`src/rtl/simple_response_serializer.sv`:
```
// Serializes one {cmd, addr, value} response frame into a valid/ready word stream, cmd first.
// Define RESP_CHECKSUM_EN to append an XOR checksum word after the last value word.
module simple_response_serializer #(
    parameter int unsigned WORD_WIDTH  = 8,
    parameter int unsigned VALUE_WORDS = 4
) (
    input  logic                                  clk,
    input  logic                                  i_reset,
    input  logic [(VALUE_WORDS+2)*WORD_WIDTH-1:0] i_data,
    input  logic                                  i_valid,
    output logic                                  o_ready,
    output logic [WORD_WIDTH-1:0]                 o_word,
    output logic                                  o_word_valid,
    input  logic                                  i_word_ready,
    output logic                                  o_busy,
    output logic                                  o_done,
    output logic                                  o_overrun
);

    localparam int unsigned N    = VALUE_WORDS + 2;
    localparam int unsigned IdxW = $clog2(N + 1);
    localparam logic [IdxW-1:0] LastIdx = IdxW'(N - 1);

`ifdef RESP_CHECKSUM_EN
    typedef enum logic [1:0] {StIdle, StSend, StCsum} state_e;
`else
    typedef enum logic [0:0] {StIdle, StSend} state_e;
`endif

    state_e                    state_q, state_d;
    logic [IdxW-1:0]           idx_q, idx_d;
    logic [N*WORD_WIDTH-1:0]   frame_q, frame_d;
    logic                      done_q, done_d;
    logic [WORD_WIDTH-1:0]     words [N];
    logic [WORD_WIDTH-1:0]     cur_word;
`ifdef RESP_CHECKSUM_EN
    logic [WORD_WIDTH-1:0]     xor_q, xor_d;
`endif

    // Word 0 is the top (cmd) slice of the latched frame.
    always_comb begin
        for (int i = 0; i < int'(N); i++) begin
            words[i] = frame_q[(int'(N) - 1 - i)*int'(WORD_WIDTH) +: WORD_WIDTH];
        end
        cur_word = (idx_q <= LastIdx) ? words[idx_q] : '0;
    end

    always_ff @(posedge clk) begin
        if (i_reset) begin
            state_q <= StIdle;
            idx_q   <= '0;
            frame_q <= '0;
            done_q  <= 1'b0;
`ifdef RESP_CHECKSUM_EN
            xor_q   <= '0;
`endif
        end else begin
            state_q <= state_d;
            idx_q   <= idx_d;
            frame_q <= frame_d;
            done_q  <= done_d;
`ifdef RESP_CHECKSUM_EN
            xor_q   <= xor_d;
`endif
        end
    end

    always_comb begin
        state_d      = state_q;
        idx_d        = idx_q;
        frame_d      = frame_q;
        done_d       = 1'b0;
`ifdef RESP_CHECKSUM_EN
        xor_d        = xor_q;
`endif
        o_ready      = 1'b0;
        o_word       = '0;
        o_word_valid = 1'b0;
        o_overrun    = 1'b0;

        case (state_q)
            StIdle: begin
                o_ready = 1'b1;
                if (i_valid) begin
                    frame_d = i_data;
                    idx_d   = '0;
                    state_d = StSend;
`ifdef RESP_CHECKSUM_EN
                    xor_d   = '0;
`endif
                end
            end
            StSend: begin
                o_word_valid = 1'b1;
                o_word       = cur_word;
                o_overrun    = i_valid;
                if (i_word_ready) begin
`ifdef RESP_CHECKSUM_EN
                    xor_d = xor_q ^ cur_word;
`endif
                    if (idx_q == LastIdx) begin
`ifdef RESP_CHECKSUM_EN
                        state_d = StCsum;
`else
                        state_d = StIdle;
                        done_d  = 1'b1;
`endif
                    end else begin
                        idx_d = idx_q + 1'b1;
                    end
                end
            end
`ifdef RESP_CHECKSUM_EN
            StCsum: begin
                o_word_valid = 1'b1;
                o_word       = xor_q;
                o_overrun    = i_valid;
                if (i_word_ready) begin
                    state_d = StIdle;
                    done_d  = 1'b1;
                end
            end
`endif
            default: state_d = StIdle;
        endcase
    end

    assign o_busy = (state_q != StIdle);
    assign o_done = done_q;

endmodule

```
`config.mk`:
```
export PLATFORM = ihp-sg13g2
export DESIGN_NAME = simple_response_serializer
export DESIGN_NICKNAME = d
export VERILOG_FILES = /design/src/rtl/simple_response_serializer.sv
export SDC_FILE = /design/constraint.sdc
export NUM_CORES = 1
export LEC_CHECK = 0
export ABC_CLOCK_PERIOD_IN_PS = 800
export BUFFER_PORTS_ARGS = -buffer_cell sg13g2_buf_2
export CORE_UTILIZATION = 50
export CTS_CLUSTER_SIZE = 7
export DETAILED_ROUTE_END_ITERATION = 16
export PLACE_DENSITY = 0.78
export RECOVER_POWER = 50
export SLEW_MARGIN = 20
export SYNTH_ARGS = -nofsm -noshare
export SYNTH_HDL_FRONTEND = slang
export SYNTH_SLANG_ARGS = --single-unit
```
`constraint.sdc`:
```
create_clock -name clk -period 0.8 [get_ports clk]
set_input_delay 0.12 -clock clk [delete_from_list [all_inputs] [get_ports clk]]
set_output_delay 0.12 -clock clk [all_outputs]
set_load 0.01 [all_outputs]
```
==> flow_summary_export.csv, run 1 <==
group,metric,value,unit
logic_synthesis,synth-seq-cells,53,
place,io_buffers,64,
route,drt_iter0_drc,240,
clock_tree,cts.htree.levels,3,
status,violations,"setup timing",
place,hpwl,7950,um
critical_path,start_kind,"flip-flop",
place,gp_congestion,0.486,
logic_synthesis,synthCells,302,
critical_path,regToRegStartpoint,"o_busy",
logic_synthesis,netlist_top_cells_area,"dfrbpq_1, nand2_1, a21oi_1, mux2_1, buf_8",
critical_path,worstRegToRegCells,8,
route,route.vias.total,2676,
power,switching_share,18.3,%
logic_synthesis,synthFlopType,"dfrbpq_1",
logic_synthesis,synth-seq-area-share,51.4,%
die,start_util,51.5,%
die,die_w,136,um
route,wl_per_cell,27.5,um
die,taps,0,
clock_tree,clkLatencyLatePin,240,ps
logic_synthesis,ys.warnings.count,1,
critical_path,startpoint,"idx_q[0]",
route,drt-vias-per-instance,5.62,
global_routing,gr-total-overflow,0,
place,detailedPlace.worstSlack,-159,ps
flow_run,max_cap_violations,0,
logic_synthesis,synth_largest_type_area_fraction,51.4,%
route,drc_errors,0,
clock_tree,clock-sinks,53,
critical_path,cp.required,680,ps
critical_path,cp_max_fo,8,
sta,rsz0062_at_grt,"true",
critical_path,r2r-end,"frame_q[23]",
global_routing,grt_max_degree,9,
sta,finalCritPeriodShare,151,%
route,wl,13100,um
critical_path,cp.arrival,1090,ps
power,p_total,0.00584,W
power,netSwitchingPower,0.00107,W
sta,tightest_slew,219,ps
sta,hold_violations,0,
sta,drv_fanout,0,
power,p_int,0.00477,W
critical_path,cp-end-kind,"output pin",
clock_tree,cts_tree,"done",
power,seq_power_share,64.9,%
route,route.antenna.remaining_nets,0,
global_routing,antenna_found_initial,0,
critical_path,r2r_setup_slack,-270,ps
sta,timing.hold.ws,42.9,ps
final_layout,antenna_cells,0,
final_layout,area_growth,53.2,%
logic_synthesis,syn_area,0.00505,mm2
final_layout,final_cells,476,
final_layout,seq_area,0.00260,mm2
global_routing,grt_pass1_wl,16600,um
place,dp.cells,436,
power,p_leak,211,nW
global_routing,track_usage,8.17,%
logic_synthesis,synth_commonest_cells,"nand2_1, dfrbpq_1, a21oi_1",
power,peakVddDrop,8.19,mV
sta,fmax,826,MHz
power,pwr-share-clk,18.5,%
final_layout,nFillCells,357,
clock_tree,clockBufferDepth,2,
logic_synthesis,yosysMostFrequentCell,"nand2_1",
power,powerDensity,755,mW/mm2
clock_tree,cts_buffers,9,
power,comb_power_share,16.6,%
final_layout,fin_nets,523,
sta,fin_crit,1210,ps
die,rows,26,
die,die_y,136,um
min_path,holdPathEnd,"frame_q[38]",
sta,setup_ws,-411,ps
min_path,hold_path_depth,3,
global_routing,grt_pass1_vias,2618,
min_path,hp-class,"in -> reg",
sta,slew_headroom,91.3,%
critical_path,worst-setup-path-type,"reg -> out",
die,die_area,0.0184,mm2
die,core_area,0.00981,mm2
final_layout,drive_above_1_share,46.2,%
final_layout,postLayoutCoreUtil,78.8,%
sta,drv_slew,0,
die,io_pins,65,
final_layout,multi_input_area,0.00251,mm2
min_path,hp-start,"i_data[38]",
route,dr.pass1.iters,4,
clock_tree,root_buffer,"buf_4",
sta,setup_viol,65,
clock_tree,clkTransAtPathRegs,50,ps
sta,fin_skew,6.57,ps
logic_synthesis,yosysTopAreaCell,"dfrbpq_1",
logic_synthesis,synth_cell_type_count,22,
logic_synthesis,syn_avg_cell_area,16.7,um2
status,status,"finished, violations left",
## how the worst max path moves through the flow
stage,slack [ps],end,cells past startpoint
floorplan,10,frame_q[0],6
global placement,-130,o_word[6],5
detailed placement,-160,o_word[1],5
CTS,-360,o_word[1],5
global route,-490,o_word[1],5
finish,-410,o_word[1],5
## cell type report
class / instances / share of cell area (%)
Clock buffer: 13 / 2.06
Clock inverter: 3 / 0.211
Inverter: 1 / 0.235
Multi-Input combinational cell: 222 / 32.5
Sequential cell: 53 / 33.6
Tie cell: 53 / 4.97
Timing Repair Buffer: 131 / 26.5
## what timing repair did
| action | 4_1_cts | 5_1_grt |
|---|---|---|
| setup buffers | 17 | 8 |
| endpoints found under the setup margin | 62 | 65 |
| gates resized for setup | 79 | 83 |
| hold buffers | 0 | 0 |
| pin swaps | 16 | 53 |
## power groups by stage
stage,Clock [W],Sequential (W),Combinational [W]
final,0.00108,0.00379,0.000972
after global routing,0.00122,0.00379,0.00103
after CTS,0.00110,0.00379,0.000732
after detailed placement,0,0.00384,0.000536
after global placement,0,0.00384,0.000522
after floorplan,0,0.00381,0.000353
## sequential cells by signal, summed over array words and instances (netlist names)
register,cells
frame_q,48
o_done,1
idx_q,3
o_busy,1
## cells by family after synthesis
kind of cell | Yosys count | synth area share, %
and+or+nand+nor | 147 | 23.2
DFF | 53 | 51.4
AOI/OAI and AO/OA | 51 | 9.19
buffers and inverters | 26 | 7.44
muxes | 24 | 8.62
other | 1 | 0.144
## per-stage QoR
step	setup TNS, ps	instance area [um2]
6_report	-15620	7740
5_1_grt	-18690	7740
4_1_cts	-13250	7030
3_5_place_dp	-3960	6150
3_3_place_gp	-3390	6150
2_1_floorplan	0	5440
## per-layer routing
metal | global-route usage (%) | up-vias | wire, um
Metal3 | 11.6 | 109 | 4900
Metal2 | 22.3 | 1226 | 7400
Metal4 | 0 | 3 | 773
Metal1 | - | 1338 | -
Metal5 | 0 | - | 40
## layout by cell type (no fill, tap or decap), types with 3 or more instances in the layout
cell and n:
inv_1 3, nand3_1 19, dfrbpq_1 51, buf_4 14
mux2_1 24, tiehi 53, nand2_2 50, a21oi_1 6
a21oi_2 44, buf_16 14, nand2_1 46, buf_8 25
buf_2 65, nand2b_1 18, buf_1 26
## critical path, stage by stage (launching register included)
cell and delay [ps]:
dfrbpq_2 230, buf_8 110, mux2_1 150, nand3_1 180, nand3_1 80, buf_2 100
(Power assumes the default switching activity.)
==> run 2: changes to the inputs <==
--- a/config.mk
+++ b/config.mk
@@ -7,6 +7,7 @@
 export LEC_CHECK = 0
 export ABC_CLOCK_PERIOD_IN_PS = 800
 export BUFFER_PORTS_ARGS = -buffer_cell sg13g2_buf_2
+export CORE_MARGIN = 22
 export CORE_UTILIZATION = 50
 export CTS_CLUSTER_SIZE = 7
 export DETAILED_ROUTE_END_ITERATION = 16
==> flow_summary_export.csv, run 2 (same netlist as run 1, synthesis figures left out) <==
group,metric,value,unit
route,route.vias.total,2600,
global_routing,grt_pass1_wl,16400,um
route,drt_iter0_drc,181,
power,peakVddDrop,14.6,mV
power,netSwitchingPower,0.00106,W
die,rows,26,
place,hpwl,8610,um
critical_path,slowest_delay,260,ps
power,p_int,0.00471,W
power,p_leak,220,nW
clock_tree,clkLatencyLatePin,240,ps
final_layout,largest_register_ffs,48,
sta,fin_crit,1170,ps
final_layout,final_cells,466,
sta,fin_skew,7.09,ps
sta,hold_violations,0,
final_layout,fin_nets,513,
clock_tree,clock-sinks,53,
power,switching_share,18.3,%
sta,drv_fanout,0,
route,wl_per_cell,26.7,um
power,powerDensity,772,mW/mm2
final_layout,final_common_cell,"buf_2",
critical_path,cp.arrival,1050,ps
critical_path,cpLargestDelayFamily,"flip-flops",
sta,tightest_slew,255,ps
status,violations,"setup timing",
global_routing,grt_max_degree,9,
global_routing,grt_pass1_vias,2576,
sta,setup_ws,-367,ps
status,status,"finished, violations left",
power,seq_power_share,65.9,%
final_layout,largest-register,"frame_q",
power,p_total,0.00577,W
critical_path,cp_cell_sequence,"buf_1, mux2_1, nand2b_1, nand3_1, buf_2",
critical_path,start_kind,"flip-flop",
route,dr.pass1.iters,4,
critical_path,cp-end-kind,"output pin",
sta,fmax,857,MHz
critical_path,crit_slowest_cell,"dfrbpq_2",
power,comb_power_share,15.1,%
die,die_w,145,um
final_layout,drive_above_1_share,45.9,%
route,route.antenna.remaining_nets,0,
min_path,hp-class,"in -> reg",
sta,slew_headroom,89.8,%
place,io_buffers,64,
sta,setup_viol,65,
place,dp.cells,439,
die,core_area,0.00986,mm2
critical_path,worst-setup-path-type,"reg -> out",
final_layout,reg_top3,"frame_q: 48 flops, idx_q: 3 flops",
global_routing,gr-total-overflow,0,
final_layout,nFillCells,396,
route,drc_errors,0,
die,die_area,0.0209,mm2
die,io_pins,65,
flow_run,max_cap_violations,0,
sta,drv_slew,0,
critical_path,cp_max_fo,5,
clock_tree,cts.htree.levels,3,
clock_tree,root_buffer,"buf_4",
clock_tree,cts_buffers,9,
die,taps,0,
place,placed_area,0.00618,mm2
route,wl,12500,um
die,start_util,51.2,%
critical_path,cp.required,680,ps
sta,finalCritPeriodShare,146,%
critical_path,crit_buf_inv,2,
place,gp_congestion,0.529,
global_routing,antenna_found_initial,0,
final_layout,antenna_cells,0,
power,pwr-share-clk,18.9,%
clock_tree,holdBufCountCts,0,
die,die_y,145,um
final_layout,area_growth,48.1,%
clock_tree,clkTransAtPathRegs,50,ps
clock_tree,cts_tree,"done",
sta,rsz0062_at_grt,"true",
clock_tree,clockBufferDepth,2,
global_routing,track_usage,7.02,%
route,drt-vias-per-instance,5.58,
final_layout,layout_common_cells,"buf_2, nand2_2, tiehi, dfrbpq_1",
final_layout,final_area,0.00748,mm2
-- run 2: cell types whose count changed in the layout (fill, tap and decap cells not counted), sizes merged --
cell  change
buf      -10
-- run 2: final cells by class --
cell class	count	area [um2]	area share, %
Inverter	1	18.1	0.243
Timing Repair Buffer	121	1800	24.0
Tie cell	53	385	5.14
Clock inverter	3	16.3	0.218
Multi-Input combinational cell	222	2500	33.5
Sequential cell	53	2600	34.8
Clock buffer	13	160	2.13
-- run 2: worst register-to-register path, stage by stage (launching register included) --
cell and delay [ps]:
dfrbpq_2 210, buf_8 90, buf_16 70, nor2b_2 90, buf_8 120, buf_8 80, nand2_1 80, a21oi_2 100
-- run 2: final timing paths --
path                from          end  slack, ps  cells after the start
min reg2reg  frame_q[20]  frame_q[20]        300                      2
max reg2reg       o_busy  frame_q[26]       -190                      7
min            i_data[0]   frame_q[0]         50                      3
max             idx_q[0]    o_word[1]       -370                      5
-- run 2: per-layer routing --
metal   GRT usage [%]  up-vias  wire length (um)
Metal1              -     1318                 -
Metal2           18.2     1195              6660
Metal3           10.8       87              5180
Metal4              0        0               620
Metal5              0        -                 0
-- run 2: through the flow --
step | hold WS (ps) | setup slack [ps] | TNS, ps | util (%)
after floorplan | 226 | 14.7 | 0 | -
after global routing | 25.3 | -436 | -13460 | 75.9
after CTS | 27.6 | -353 | -10190 | 66.1
final | 47.0 | -367 | -10870 | 75.9
after detailed placement | 291 | -192 | -3120 | 62.7
after global placement | 286 | -166 | -2300 | 62.7
-- run 2: power groups by stage --
stage                     logic [W]  clock network (W)  registers, W
after floorplan            0.000353                  0       0.00381
after global placement     0.000531                  0       0.00384
after detailed placement   0.000544                  0       0.00384
after CTS                  0.000588            0.00110       0.00379
after global routing       0.000930            0.00120       0.00381
final                      0.000874            0.00109       0.00380
-- run 2: timing repair --
item / 4_1_cts / 5_1_grt
pin swaps: 12 / 51
resized for setup: 19 / 136
setup endpoints to repair: 60 / 65
setup buffers: 6 / 5
==> run 3: changes to the inputs <==
--- a/config.mk
+++ b/config.mk
@@ -5,13 +5,13 @@
 export SDC_FILE = /design/constraint.sdc
 export NUM_CORES = 1
 export LEC_CHECK = 0
-export ABC_CLOCK_PERIOD_IN_PS = 800
+export ABC_CLOCK_PERIOD_IN_PS = 1300
 export BUFFER_PORTS_ARGS = -buffer_cell sg13g2_buf_2
-export CORE_MARGIN = 22
+export CORE_MARGIN = 35
 export CORE_UTILIZATION = 50
 export CTS_CLUSTER_SIZE = 7
 export DETAILED_ROUTE_END_ITERATION = 16
-export PLACE_DENSITY = 0.78
+export PLACE_DENSITY = 0.75
 export RECOVER_POWER = 50
 export SLEW_MARGIN = 20
 export SYNTH_ARGS = -nofsm -noshare
==> constraint.sdc (replaced) <==
create_clock -name clk -period 1.3 [get_ports clk]
set_input_delay 0.195 -clock clk [delete_from_list [all_inputs] [get_ports clk]]
set_output_delay 0.195 -clock clk [all_outputs]
set_load 0.01 [all_outputs]
==> flow_summary_export.csv, run 3 (same netlist as run 1, synthesis figures left out) <==
group,metric,value,unit
status,status,"finished clean",
clock_tree,clkLatencyLatePin,230,ps
min_path,hp-class,"in -> reg",
route,drt_iter0_drc,103,
clock_tree,cts.htree.levels,3,
route,drc_errors,0,
clock_tree,root_buffer,"buf_4",
final_layout,layout_common_cells,"nand2_1, buf_2, tiehi, dfrbpq_1, a21oi_1",
power,peakVddDrop,7.19,mV
critical_path,cp_max_fo,6,
power,powerDensity,525,mW/mm2
clock_tree,holdBufCountCts,0,
global_routing,gr-total-overflow,0,
critical_path,cp-end-kind,"output pin",
route,dr.pass1.iters,4,
clock_tree,cts_buffers,9,
place,io_buffers,64,
sta,finalCritPeriodShare,95.1,%
clock_tree,clockBufferDepth,2,
flow_run,max_cap_violations,0,
final_layout,final_cells,446,
critical_path,worst-setup-path-type,"reg -> out",
global_routing,grt_pass1_wl,15800,um
final_layout,antenna_cells,0,
sta,slew_headroom,92.2,%
die,die_y,171,um
final_layout,area_growth,22.4,%
critical_path,cp.arrival,1040,ps
sta,drv_fanout,0,
sta,drv_slew,0,
sta,fmax,809,MHz
final_layout,final_common_cell,"nand2_1",
global_routing,grt_max_degree,9,
route,wl,10800,um
route,drt-vias-per-instance,5.17,
final_layout,seq_area,0.00260,mm2
critical_path,cp.required,1110,ps
final_layout,drive_above_1_share,20.2,%
clock_tree,cts_tree,"done",
die,taps,0,
place,gp_congestion,0.536,
clock_tree,clkTransAtPathRegs,50,ps
sta,tightest_slew,195,ps
power,p_leak,231,nW
route,route.antenna.remaining_nets,0,
critical_path,start_kind,"flip-flop",
clock_tree,clock-sinks,53,
place,hpwl,9040,um
final_layout,largest-register,"frame_q",
sta,rsz0062_at_grt,"true",
sta,setup_viol,0,
die,die_area,0.0291,mm2
die,die_w,171,um
final_layout,nFillCells,518,
die,start_util,53.3,%
place,dp.cells,429,
final_layout,fin_nets,497,
die,core_area,0.00948,mm2
final_layout,largest_register_ffs,48,
global_routing,track_usage,4.92,%
final_layout,multi_input_area,0.00207,mm2
die,io_pins,65,
sta,fin_crit,1240,ps
route,route.vias.total,2308,
die,rows,25,
sta,fin_skew,2.91,ps
sta,hold_violations,0,
final_layout,reg_top3,"frame_q: 48 flops, idx_q: 3 flops",
global_routing,antenna_found_initial,0,
sta,tns,0,ps
route,wl_per_cell,24.3,um
global_routing,grt_pass1_vias,2388,
-- run 3: cell count changes in the layout (fill, tap and decap cells not counted), moves of 2 or more --
cell,delta
buf_8,-19
buf_16,-11
a21oi_2,-39
buf_1,+5
buf_4,+3
a21oi_1,+39
nand2_1,+57
nand2_2,-57
buf_2,+2
-- run 3: power breakdown --
group	switching, W	internal, W
logic	0.000157	0.000150
clock network	0.000347	0.000262
registers	0.0000320	0.00230
total	0.000536	0.00271
-- run 3: path summary, 6_finish.rpt --
kind / start / endpoint / slack, ps / depth (start not counted)
setup / recovery: idx_q[0] / o_word[7] / 60 / 5
setup reg to reg: o_busy / idx_q[2] / 310 / 5
hold reg to reg: frame_q[38] / frame_q[38] / 300 / 2
hold / removal: i_reset / frame_q[41] / 110 / 2
-- run 3: cell type report --
class | count | area share, %
sequential | 53 | 42.0
multi-input combinational | 222 | 33.5
timing repair buffer | 105 | 15.8
tie | 53 | 6.22
clock buffer | 9 | 2.11
clock inverter | 3 | 0.264
inverter | 1 | 0.0880
-- run 3: stage by stage --
stage	cell area, um2	power [W]	utilization [%]	worst slack, ps	hold WS (ps)
after floorplan	5430	0.00256	-	421	277
after global placement	5910	0.00264	62.4	179	286
after detailed placement	5910	0.00265	62.4	163	292
after CTS	6090	0.00325	64.2	8.73	113
after global routing	6190	0.00335	65.2	-4.21	106
final	6190	0.00325	65.2	64.2	114
-- run 3: layer usage --
metal / wire length, um / share of wire (%) / up-vias / global-route usage (%)
Metal2: 5790 / 53 / 998 / 12.1
Metal3: 4860 / 45 / 31 / 8.02
Metal1: - / - / 1279 / -
Metal5: 0 / 0 / - / 0
Metal4: 181 / 1.7 / 0 / 0
-- run 3: critical path, cell delays in order, from the launching register on --
cell,delay (ps)
dfrbpq_2,260
buf_8,110
mux2_1,170
nand3_1,70
nand3_1,100
buf_2,110
-- run 3: timing repair --
item                                    in CTS  in global routing
setup buffers                                1                  4
resized for setup                            6                 10
pin swaps                                    0                  6
endpoints found under the setup margin       8                  8
